--- src/rtl/rx_output_guard.sv ---
// Output guard between serial_rx and the OUT[3:0] pins: blanks outputs until the link is
// stable and limits per-channel on-time. Optional sticky fault latch: RX_GUARD_LATCH_EN.
module rx_output_guard #(
    parameter int unsigned MAX_ON_CYC  = 30000,
    parameter int unsigned MIN_OFF_CYC = 6000,
    parameter int unsigned RELOCK_CYC  = 60000
) (
    input  logic       i_clk,
    input  logic       i_res_n,
    input  logic [3:0] i_data,
    input  logic       i_my_lock,
    input  logic       i_sfp_los,
    output logic [3:0] o_data,
    output logic       o_active,
    output logic       o_fault,
    output logic [7:0] o_trip_cnt
);
    localparam int unsigned CW  = 16;
    localparam int unsigned NCH = 4;
    localparam logic [CW-1:0] HOLD_LAST = CW'(RELOCK_CYC - 1);
    localparam logic [CW-1:0] ON_LAST   = CW'(MAX_ON_CYC - 1);
    localparam logic [CW-1:0] OFF_LAST  = CW'(MIN_OFF_CYC - 1);

    typedef enum logic [1:0] {
        BLANK = 2'd0,
        HOLD  = 2'd1,
        RUN   = 2'd2
    } state_t;

    state_t         state, state_nxt;
    logic [CW-1:0]  hold_cnt, hold_cnt_nxt;
    logic [CW-1:0]  on_cnt      [NCH];
    logic [CW-1:0]  on_cnt_nxt  [NCH];
    logic [CW-1:0]  off_cnt     [NCH];
    logic [CW-1:0]  off_cnt_nxt [NCH];
    logic [NCH-1:0] trip, trip_nxt, trip_set;
    logic [2:0]     new_trips;
    logic [8:0]     trip_sum;
    logic [7:0]     trip_cnt_nxt;
    logic           link_ok, run_ok, freeze, force_blank;

    assign link_ok = i_my_lock & ~i_sfp_los;
    assign run_ok  = (state == RUN) & link_ok;

`ifdef RX_GUARD_LATCH_EN
    // Sticky fault: once any channel trips, only reset brings the outputs back.
    logic fault_latch;
    always_ff @(posedge i_clk or negedge i_res_n) begin
        if (!i_res_n)
            fault_latch <= 1'b0;
        else if (|trip_set)
            fault_latch <= 1'b1;
    end
    assign freeze      = fault_latch;
    assign force_blank = fault_latch | (|trip_set);
`else
    assign freeze      = 1'b0;
    assign force_blank = 1'b0;
`endif

    // Global link/relock state machine.
    always_comb begin
        state_nxt    = state;
        hold_cnt_nxt = hold_cnt;
        if (!link_ok || force_blank) begin
            state_nxt    = BLANK;
            hold_cnt_nxt = '0;
        end else begin
            case (state)
                BLANK: begin
                    hold_cnt_nxt = '0;
                    state_nxt    = HOLD;
                end
                HOLD: begin
                    if (hold_cnt == HOLD_LAST) begin
                        if (i_data == 4'h0)
                            state_nxt = RUN;
                    end else begin
                        hold_cnt_nxt = hold_cnt + CW'(1);
                    end
                end
                RUN:     hold_cnt_nxt = '0;
                default: state_nxt = BLANK;
            endcase
        end
    end

    // Per-channel on-time limit and off-time re-arm.
    always_comb begin
        for (int n = 0; n < int'(NCH); n++) begin
            on_cnt_nxt[n]  = on_cnt[n];
            off_cnt_nxt[n] = off_cnt[n];
            trip_nxt[n]    = trip[n];
            trip_set[n]    = 1'b0;
            if (!run_ok) begin
                if (!freeze) begin
                    on_cnt_nxt[n]  = '0;
                    off_cnt_nxt[n] = '0;
                    trip_nxt[n]    = 1'b0;
                end
            end else if (!trip[n]) begin
                off_cnt_nxt[n] = '0;
                if (!i_data[n]) begin
                    on_cnt_nxt[n] = '0;
                end else if (on_cnt[n] == ON_LAST) begin
                    on_cnt_nxt[n] = '0;
                    trip_nxt[n]   = 1'b1;
                    trip_set[n]   = 1'b1;
                end else begin
                    on_cnt_nxt[n] = on_cnt[n] + CW'(1);
                end
            end else begin
                on_cnt_nxt[n] = '0;
                if (i_data[n]) begin
                    off_cnt_nxt[n] = '0;
                end else if (off_cnt[n] == OFF_LAST) begin
                    off_cnt_nxt[n] = '0;
                    trip_nxt[n]    = 1'b0;
                end else begin
                    off_cnt_nxt[n] = off_cnt[n] + CW'(1);
                end
            end
        end
    end

    // Saturating trip-event counter; simultaneous trips each count.
    always_comb begin
        new_trips = '0;
        for (int n = 0; n < int'(NCH); n++)
            new_trips = new_trips + 3'(trip_set[n]);
        trip_sum     = 9'(o_trip_cnt) + 9'(new_trips);
        trip_cnt_nxt = trip_sum[8] ? 8'hFF : trip_sum[7:0];
    end

    always_ff @(posedge i_clk or negedge i_res_n) begin
        if (!i_res_n) begin
            state      <= BLANK;
            hold_cnt   <= '0;
            trip       <= '0;
            o_data     <= '0;
            o_active   <= 1'b0;
            o_fault    <= 1'b0;
            o_trip_cnt <= '0;
            for (int n = 0; n < int'(NCH); n++) begin
                on_cnt[n]  <= '0;
                off_cnt[n] <= '0;
            end
        end else begin
            state      <= state_nxt;
            hold_cnt   <= hold_cnt_nxt;
            trip       <= trip_nxt;
            o_data     <= i_data & {NCH{run_ok}} & ~trip & ~{NCH{freeze}};
            o_active   <= (state_nxt == RUN);
            o_fault    <= (|trip_nxt) | force_blank;
            o_trip_cnt <= trip_cnt_nxt;
            for (int n = 0; n < int'(NCH); n++) begin
                on_cnt[n]  <= on_cnt_nxt[n];
                off_cnt[n] <= off_cnt_nxt[n];
            end
        end
    end
endmodule

--- config.mk ---
export PLATFORM = asap7
export DESIGN_NAME = rx_output_guard
export DESIGN_NICKNAME = d
export VERILOG_FILES = /design/src/rtl/rx_output_guard.sv
export SDC_FILE = /design/constraint.sdc
export NUM_CORES = 1
export LEC_CHECK = 0
export BUFFER_PORTS_ARGS = -buffer_cell BUFx2_ASAP7_75t_R
export CORE_MARGIN = 1.5
export CORE_UTILIZATION = 40
export CORNER = BC
export DETAILED_ROUTE_END_ITERATION = 10
export PLACE_DENSITY = 0.65
export REMOVE_ABC_BUFFERS = 1
export SLEW_MARGIN = 15
export SYNTH_ARGS = -nofsm -noshare
export SYNTH_HDL_FRONTEND = slang
export SYNTH_SLANG_ARGS = --single-unit
--- constraint.sdc ---
# times in ps, capacitances in fF
create_clock -name i_clk -period 380 [get_ports i_clk]
set_input_delay 114 -clock i_clk [delete_from_list [all_inputs] [get_ports i_clk]]
set_output_delay 114 -clock i_clk [all_outputs]
set_load 10 [all_outputs]
-- Word level (Yosys, flattened, before mapping)
Index checks and enable logic that the tools add are counted.
- register bits after elaboration: 164
- input bits: 8
- output and inout port bits: 14
- word-level logic and storage cells: 125
- $add $sub $neg: 13
- equal/unequal tests: 14
- muxes and demuxes: 72
- bitwise operators: 6
- reduce and logical (&&, ||, !) cells: 5
- operator list (cell ; count):
    16-bit 2-to-1 mux ; 34
    16-bit by 1-bit adder with 16-bit output (second input constant) ; 9
    16-bit by 13-bit == test with 1-bit output (second input constant) ; 4
    16-bit by 15-bit == test with 1-bit output (second input constant) ; 4
    1-bit 2-to-1 mux ; 32
    16-bit one-hot mux with 2 select lines ; 1
    16-bit == test (second input constant) ; 1
    8-bit by 3-bit adder with 9-bit output ; 1
    4-bit bitwise AND ; 2
    8-bit 2-to-1 mux ; 1
    2-bit 2-to-1 mux ; 3
    2-bit one-hot mux with 3 select lines ; 1
    2-bit == test (second input constant) ; 2
    4-bit logical NOT ; 1
    4-bit NOT ; 1
    4-bit OR reduction ; 1
    2-bit by 1-bit adder with 3-bit output ; 1
    3-bit by 1-bit adder with 3-bit output ; 1
    3-bit by 2-bit inequality test with 1-bit output (second input constant) ; 1
    3-bit inequality test (second input constant) ; 1
    1-bit by 1-bit adder with 2-bit output ; 1
    1-bit bitwise AND ; 2
    2-bit by 1-bit == test with 1-bit output (second input constant) ; 1
    2-bit logical NOT ; 1
    other kinds (3) ; 3

-- Longest topological paths before layout
Gate-level depths: netlist of the first run.
- depth in word-level cells: 10
- depth in mapped cells: 11
- mapped depth without buffers: 10

-- Worst setup path after synthesis of the first run
No wires, ideal clock.
- path type: input to register
- start point: input port i_sfp_los
- end point: register o_trip_cnt[6]
- library setup time: 14.8 ps
- arrival time: 306.8 ps
- required time: 365.2 ps
- slack: 58.4 ps
- stages on the path: 10
- buffers on the path: 0
- cell sequence: INVx1 > AND4x1 > NAND2x1 > INVx1 > NAND2x1 > OA33x2 > AO211x2 > AO22x1 > NAND2x1 > OA21x2
- cells in the longest elaborated chain, start to end: 9
- elaborated cells on any way between the ends: 12
- classes of those cells: add/sub: 4; mux: 5; bitwise: 3
- ends and longest elaborated chain (element ; RTL line ; source):
    from (decl) ; 12 ; input logic i_sfp_los,
    1-bit NOT * ; 42 ; assign link_ok = i_my_lock & ~i_sfp_los;
    1-bit bitwise AND * ; 42 ;
    1-bit bitwise AND * ; 43 ; assign run_ok = (state == RUN) & link_ok;
    1-bit 2-to-1 mux ; 95 ; if (!run_ok) begin
    1-bit by 1-bit adder with 2-bit output ; 130 ; new_trips = new_trips + 3'(trip_set[n]);
    2-bit by 1-bit adder with 3-bit output ; 130 ;
    3-bit by 1-bit adder with 3-bit output * ; 130 ;
    8-bit by 3-bit adder with 9-bit output * ; 131 ; trip_sum = 9'(o_trip_cnt) + 9'(new_trips);
    8-bit 2-to-1 mux * ; 132 ; trip_cnt_nxt = trip_sum[8] ? 8'hFF : trip_sum[7:0];
    to (signal assigned) ; 155 ; o_trip_cnt <= trip_cnt_nxt;
    to (decl) ; 16 ; output logic [7:0] o_trip_cnt
Mark *: on every way between the ends. The rest lies on a longest branch, timed or not.
A chain may end at the register's enable or synchronous reset.

-- Worst setup path after layout of the first run
- start point: register on_cnt[48] in the netlist's numbering
- end point: register o_trip_cnt[6]
- cells in the longest elaborated chain, start to end: 10
- ends and longest elaborated chain (element ; RTL line ; source):
    from (decl) ; 32 ; logic [CW-1:0] on_cnt [NCH];
    from (signal, indexed assignment) ; 157 ; on_cnt[n] <= on_cnt_nxt[n];
    16-bit by 15-bit == test with 1-bit output ; 105 ; end else if (on_cnt[n] == ON_LAST) begin
    1-bit 2-to-1 mux ; 105 ;
    1-bit 2-to-1 mux ; 103 ; if (!i_data[n]) begin
    1-bit 2-to-1 mux ; 101 ; end else if (!trip[n]) begin
    1-bit 2-to-1 mux ; 95 ;
    1-bit by 1-bit adder with 2-bit output ; 130 ;
    2-bit by 1-bit adder with 3-bit output ; 130 ;
    3-bit by 1-bit adder with 3-bit output ; 130 ;
    8-bit by 3-bit adder with 9-bit output ; 131 ;
    8-bit 2-to-1 mux ; 132 ;
Every way passes these cells.

==> out/results.ini, run 1 <==
[status]
status=finished, final reports clean

[critical_path]
criticalPathCategory=register to register
cp.required_ps=428
ff2ff_path_depth=8
crit_path_start_kind=register
cpMostUsedCell=OR5x1
worstPathArrival_ps=381
path_cells=OR4x2 > OR5x1 > OR5x1 > OR5x1 > AND2x4 > OR3x1 > NAND2x1 > OA21x2
critPathCaptureType=register
worstPathMaxFanout=7
crit_slowest_cell=DFFASRHQNx1
critical_path.max_stage_delay_ps=55

[logic_synthesis]
ys_dominant_reg_cell=DFFASRHQNx1
syn_inst=763
synth.area.top_cells=DFFASRHQNx1 52%, AND3x1 9.1%, NAND2x1 7.5%
ys_ff_latch=163
synth_area_um2=118
synth_seq_area_share=0.525
ys_types=37
synthMostInstantiatedCell=DFFASRHQNx1
yosysTopAreaCell=DFFASRHQNx1
synth.avg_cell_area_um2=0.154
synth_top_area_share=0.525
synth_commonest_cells=163 x DFFASRHQNx1, 123 x AND3x1, 101 x NAND2x1
ys_async_sr_fraction=1.00
yosys_warnings=1

[timing]
fin_crit_sh=0.876
fmax_ghz=3.00
drv_slew=0
skew_ps=5.25
finalHoldViolCount=0
setup_viol=0
rsz0062_at_grt=no
fin_crit_ps=333
timing.setup.tns_ps=0
tightest_slew_ps=121
max_slew_margin=0.621

[clocking]
cts.clk_slew.worst_paths_ps=13
cts.sink_count=163
cts_root_buf=BUFx4
cts_hold_buf=0
cts_tree=done
cts_setup_buffers=0
cts_resized=0
clockBufferDepth=2
htreeDepth=4
clock_latency_ps=65
cts_made_buffers=17

[power_and_ir_drop]
p_per_area_mw_per_mm2=7240
power_uw=975
p_comb_frac=0.039
p_clk_frac=0.598
p_sw_uw=292
intPower_uw=683
total_leakage_power_nw=60.2
switching_share=0.300
seqPwrFrac=0.364
ir_worst_vdd_mv=3.04

[die]
die_area_um2=406
coreArea_um2=291
io_pins=22
die_h_um=20.2
start_util=0.404
die_w_um=20.2
rows=63

[global_routing]
grt_use_m3=0.107
grtUsagem4=0.0164
grt_pass1_vias=6644
grt_pass1_wl_mm=3.06
overflow=0
grt.m2_usage=0.132
grt_busiest_layer=M2
track_usage=0.0563
grt_start_max_net_pins=47

[layout]
area_growth_pct=14.4
regArea_um2=61.8
layout-drive-gt1-share=0.190
multi_input_area_um2=52.3
n_antenna_cell=0
nNetsFinal=961
fillers=1474
post-route-util=0.462

[placed_design]
port_buffers=21
gp_routability_congestion=0.553
dp_hpwl_mm=1.33

[detailed_routing]
wl_mm=1.86
initialDrtViolationCount=143
drc=0
vias=7268
m3WireLength_um=909
routedLengthm2_um=777
antenna_left=0
wl_m4_um=114
dr.pass1.iters=4
wl_per_cell_um=1.71
via_per_inst=6.66

[min_path]
worstHoldPathType=register to register
hold_depth=1

[flow_run]
drv_cap=0

cell type report:
type	count	share of cell area
clock buffer	23	0.0317
clock inverter	9	0.00780
inverter	56	0.0182
multi-input combinational	528	0.388
sequential	163	0.459
tap	126	0.0273
tie	163	0.0530
timing repair buffer	24	0.0147
per-stage QoR:
stage / instance area, µm² / worst slack (ps) / std cells / hold slack, ps
after floorplan: 124 / 58.2 / 910 / 39.0
after global placement: 129 / 31.9 / 1060 / 41.1
after detailed placement: 129 / 28.5 / 1060 / 41.2
after CTS: 135 / 49.6 / 1092 / 41.4
after global routing: 135 / 39.6 / 1092 / 42.4
final: 135 / 47.2 / 1092 / 41.5
state kept, by name, indices dropped and copies added (netlist names):
signal,cells
off_cnt,64
on_cnt,64
hold_cnt,16
o_trip_cnt,8
o_data,4
trip,4
o_active,1
o_fault,1
state,1
per-layer routing:
metal,share of wire,vias up
M7,0,-
M6,0,0
M5,0.033,0
M4,0.061,30
M3,0.49,232
M2,0.42,4165
M1,-,2841
worst paths after layout:
check / from / endpoint / slack, ps
min in group asynchronous: i_res_n / off_cnt[0] / 63
worst min-delay path: o_trip_cnt[5] / o_trip_cnt[5] / 41
worst max register to register: on_cnt[48] / o_trip_cnt[6] / 47
max in group asynchronous: i_res_n / on_cnt[62] / 233
worst max-delay path: on_cnt[48] / o_trip_cnt[6] / 47
worst min register to register: o_trip_cnt[5] / o_trip_cnt[5] / 41
worst max-delay path, delay by kind of cell, from the launching register on:
family / cells / cell delay (ps)
DFF: 1 / 55
AOI/OAI and AO/OA: 1 / 19
and+or+nand+nor: 7 / 241
placed cells by master (no fill, tap or decap), types with 2 or more instances in the layout:
| master | count |
|---|---|
| DFFASRHQNx1 | 163 |
| TIEHIx1 | 163 |
| AND3x1 | 123 |
| NAND2x1 | 101 |
| OR3x1 | 72 |
| INVx1 | 56 |
| AND2x2 | 39 |
| OR2x2 | 36 |
| OR4x1 | 29 |
| XOR2x2 | 24 |
| OAI21x1 | 22 |
| BUFx2 | 22 |
| BUFx10 | 16 |
| OR5x1 | 14 |
| XNOR2x2 | 11 |
| AO21x1 | 8 |
| NOR2x1 | 7 |
| AND4x1 | 5 |
| AND5x1 | 5 |
| OA21x2 | 4 |
| INVx5 | 4 |
| NOR3x1 | 3 |
| NAND3x1 | 3 |
| AOI211x1 | 3 |
| BUFx8 | 3 |
| BUFx6f | 3 |
| OR4x2 | 2 |
| OR3x4 | 2 |
| OA31x2 | 2 |
| AO21x2 | 2 |
| AOI21x1 | 2 |
| INVx4 | 2 |
| INVx3 | 2 |
kinds of logic (layout without fill, tap and decap cells):
logic type      after synthesis  in the layout  synth area share
flops                       163            163             0.525
compound gates               49             49            0.0519
simple gates                444            444             0.345
other cells                   1            163          0.000371
buf+inv                      71            112            0.0307
xor+xnor                     35             35            0.0477
power by group through the flow:
stage | registers, mW | clock network [mW] | logic, mW
2_1_floorplan | 0.363 | 0 | 0.0196
3_3_place_gp | 0.363 | 0 | 0.0377
3_5_place_dp | 0.363 | 0 | 0.0377
4_1_cts | 0.355 | 0.593 | 0.0378
5_1_grt | 0.354 | 0.611 | 0.0413
6_report | 0.354 | 0.583 | 0.0380
Power figures use the tool's default switching activity.
==> run 2, diff against run 1 <==
CORE_MARGIN = not set   (was 1.5)
==> out/results.ini, run 2 (synthesis results as in run 1) <==
[clocking]
cts_hold_buf=0
cts_root_buf=BUFx4
htreeDepth=4
clockBufferDepth=2
cts_setup_buffers=0
cts_resized=0
cts.sink_count=163
clock_latency_ps=65
cts_tree=done
cts_made_buffers=17
cts.clk_slew.worst_paths_ps=13

[detailed_routing]
wl_mm=1.89
vias=7417
via_per_inst=6.78
antenna_left=0
initialDrtViolationCount=192
dr.pass1.iters=4
drc=0
wl_per_cell_um=1.72

[placed_design]
dp_hpwl_mm=1.34
gp_routability_congestion=0.537
port_buffers=21

[power_and_ir_drop]
p_per_area_mw_per_mm2=7250
p_comb_frac=0.039
p_sw_uw=305
ir_worst_vdd_mv=3.49
total_leakage_power_nw=60.4
p_clk_frac=0.599
switching_share=0.312
seqPwrFrac=0.362
intPower_uw=673

[timing]
whs_ps=42.5
tightest_slew_ps=164
setup_viol=0
fin_crit_ps=336
skew_ps=6.25
fin_crit_sh=0.884
drv_slew=0
timing.setup.tns_ps=0
max_slew_margin=0.488
finalHoldViolCount=0
fmax_ghz=2.98
rsz0062_at_grt=no

[critical_path]
crit_path_start_kind=register
critical_path.max_stage_delay_ps=55
worstPathArrival_ps=383
path_cells=OR4x2 > OR5x1 > OR5x1 > OR5x1 > AND2x4 > OR3x1 > NAND2x1 > OA21x2
crit_slowest_cell=DFFASRHQNx1
criticalPathCategory=register to register
path_delay_family=simple AND/OR/NAND/NOR gates
cp.required_ps=427
cp_num_cells=8
critical_path_buf_inv_count=0
worstPathMaxFanout=7
critPathCaptureType=register
cpMostUsedCell=OR5x1
ff2ff_path_depth=8

[layout]
fillers=1485
layout_common_cells=163 x DFFASRHQNx1, 163 x TIEHIx1, 123 x AND3x1
reg_top3=off_cnt (64), on_cnt (64), hold_cnt (16)
area_growth_pct=14.7
nNetsFinal=963
post-route-util=0.464
layout-drive-gt1-share=0.192
n_antenna_cell=0

[die]
die_area_um2=367
coreArea_um2=291
rows=63
start_util=0.404
io_pins=22
die_h_um=19.2
die_w_um=19.2

[status]
status=finished, final reports clean

[global_routing]
overflow=0
track_usage=0.0648
grt_pass1_wl_mm=3.13
grt_pass1_vias=6697
grt_start_max_net_pins=59

[flow_run]
drv_cap=0

[min_path]
hold_depth=1
worstHoldPathType=register to register

run 2: cell types whose count changed in the layout (fill, tap and decap cells not counted):
cell          delta
BUFx2            -1
CKINVDCx5p33     -1
CKINVDCx6p67     +2
BUFx8            -1
INVx5            +1
BUFx3            +2
run 2: final timing paths:
path / startpoint / endpoint / slack, ps
worst max-delay path: on_cnt[48] / o_trip_cnt[6] / 44
worst min-delay path: o_trip_cnt[5] / o_trip_cnt[5] / 42
worst max register to register: on_cnt[48] / o_trip_cnt[6] / 44
worst min register to register: o_trip_cnt[5] / o_trip_cnt[5] / 42
max in group asynchronous: i_res_n / on_cnt[8] / 222
min in group asynchronous: i_res_n / off_cnt[6] / 67
run 2: layout make-up:
type                    count  area [µm²]  area share
clock buffers              21        4.02      0.0298
clock inverters            11        1.53      0.0113
flip-flops and latches    163        61.8       0.458
multi-input cells         528        52.3       0.387
inverters                  56        2.45      0.0181
repair buffers             26        2.16      0.0160
tie cells                 163        7.13      0.0528
well taps                 126        3.67      0.0272
run 2: power by group through the flow:
stage / clock network (mW) / registers, mW / logic (mW)
after CTS: 0.594 / 0.354 / 0.0383
after floorplan: 0 / 0.363 / 0.0196
after global placement: 0 / 0.363 / 0.0381
after global routing: 0.613 / 0.354 / 0.0418
final: 0.586 / 0.354 / 0.0384
after detailed placement: 0 / 0.363 / 0.0383
run 2: layer usage:
layer	GRT usage	wire, µm	share of wire	vias up
M7	0	0	0	-
M6	0	0	0	0
M5	0.0206	50	0.026	0
M4	0.0179	117	0.062	30
M3	0.124	916	0.49	254
M2	0.157	801	0.42	4288
M1	-	-	-	2845
run 2: metrics by stage:
stage / area (µm²) / cells / power, mW / worst slack, ps
finish: 135 / 1094 / 0.979 / 43.9
global route: 135 / 1094 / 1.01 / 34.8
CTS: 135 / 1094 / 0.986 / 46.7
detailed placement: 130 / 1062 / 0.402 / 37.8
global placement: 130 / 1062 / 0.401 / 39.1
floorplan: 124 / 910 / 0.383 / 58.2
==> run 3, diff against run 2 <==
RECOVER_POWER = 25   (was not set)
==> out/results.ini, run 3 (synthesis results as in run 1) <==
[status]
status=finished, final reports clean

[die]
die_w_um=19.2
die_h_um=19.2
start_util=0.404
rows=63
die_area_um2=367
coreArea_um2=291
io_pins=22

[detailed_routing]
wl_per_cell_um=1.73
antenna_left=0
wl_mm=1.89
via_per_inst=6.80
vias=7442
initialDrtViolationCount=206
dr.pass1.iters=4
drc=0

[placed_design]
port_buffers=21
place_inst=1062
gp_routability_congestion=0.537
dp_hpwl_mm=1.34

[timing]
timing.setup.tns_ps=0
rsz0062_at_grt=no
skew_ps=6.25
fmax_ghz=2.97
fin_crit_sh=0.885
max_slew_margin=0.302
finalHoldViolCount=0
drv_slew=0
fin_crit_ps=336
whs_ps=42.5
setup_viol=0
tightest_slew_ps=224

[layout]
fillers=1486
multi_input_area_um2=52.3
regArea_um2=61.8
n_antenna_cell=0
reg_top3=off_cnt (64), on_cnt (64), hold_cnt (16)
layout_common_cells=163 x DFFASRHQNx1, 163 x TIEHIx1, 123 x AND3x1
area_growth_pct=14.5
finalNonFillerCells=1094
nNetsFinal=963
layout-drive-gt1-share=0.192

[critical_path]
critical_path_buf_inv_count=0
crit_slowest_cell=DFFASRHQNx1
path_cells=OR4x2 > OR5x1 > OR5x1 > OR5x1 > AND2x4 > OR3x1 > NAND2x1 > OA21x2
worstPathMaxFanout=7
worstPathArrival_ps=383
critical_path.max_stage_delay_ps=55
path_delay_family=simple AND/OR/NAND/NOR gates
criticalPathCategory=register to register
crit_path_start_kind=register
cpMostUsedCell=OR5x1
critPathCaptureType=register
cp.required_ps=427

[clocking]
cts_tree=done
clock_latency_ps=65
clockBufferDepth=2
cts_hold_buf=0
cts.clk_slew.worst_paths_ps=13
htreeDepth=4
cts_root_buf=BUFx4
cts_made_buffers=17
cts.sink_count=163
cts_setup_buffers=0
cts_resized=0

[global_routing]
grt_pass1_vias=6697
track_usage=0.0648
grt_start_max_net_pins=59
overflow=0
grt_pass1_wl_mm=3.13

[min_path]
worstHoldPathType=register to register

[flow_run]
drv_cap=0

[power_and_ir_drop]
total_leakage_power_nw=60.2
ir_worst_vdd_mv=3.49
p_per_area_mw_per_mm2=7250

-- run 3: cell types whose count changed in the layout (fill, tap and decap cells not counted) --
cell | previous run | this run
BUFx2 | 21 | 25
BUFx3 | 3 | 1
BUFx6f | 3 | 1
-- run 3: final timing paths --
check / from / to / slack, ps / depth (start not counted)
max in group asynchronous: i_res_n / on_cnt[35] / 176 / 2
min in group asynchronous: i_res_n / off_cnt[6] / 85 / 1
hold reg to reg: o_trip_cnt[5] / o_trip_cnt[5] / 42 / 1
setup reg to reg: on_cnt[48] / o_trip_cnt[6] / 44 / 8
hold / removal: o_trip_cnt[5] / o_trip_cnt[5] / 42 / 1
setup / recovery: on_cnt[48] / o_trip_cnt[6] / 44 / 8
-- run 3: stage by stage --
| step | area, µm² | setup WS, ps | utilization | total power, mW |
|---|---|---|---|---|
| 2_1_floorplan | 124 | 58.2 | - | 0.383 |
| 3_3_place_gp | 130 | 39.1 | 0.445 | 0.401 |
| 3_5_place_dp | 130 | 37.8 | 0.445 | 0.402 |
| 4_1_cts | 135 | 46.7 | 0.464 | 0.986 |
| 5_1_grt | 135 | 34.8 | 0.463 | 1.01 |
| 6_report | 135 | 43.8 | 0.463 | 0.978 |
-- run 3: power breakdown --
group,switching [mW],internal [mW]
combinational,0.0329,0.00458
clock,0.271,0.315
sequential,0.000554,0.353
-- run 3: routing by layer --
layer,GRT usage,up-vias,wire (µm)
M7,0,-,0
M6,0,0,0
M5,0.0206,0,50
M4,0.0179,30,121
M3,0.124,262,919
M2,0.157,4305,797
M1,-,2845,-
-- run 3: cell type report --
cell class,instances,share of cell area
inverters,56,0.0182
clock inverters,11,0.0114
flip-flops and latches,163,0.458
repair buffers,26,0.0147
tie cells,163,0.0529
multi-input cells,528,0.388
clock buffers,21,0.0298
well taps,126,0.0272
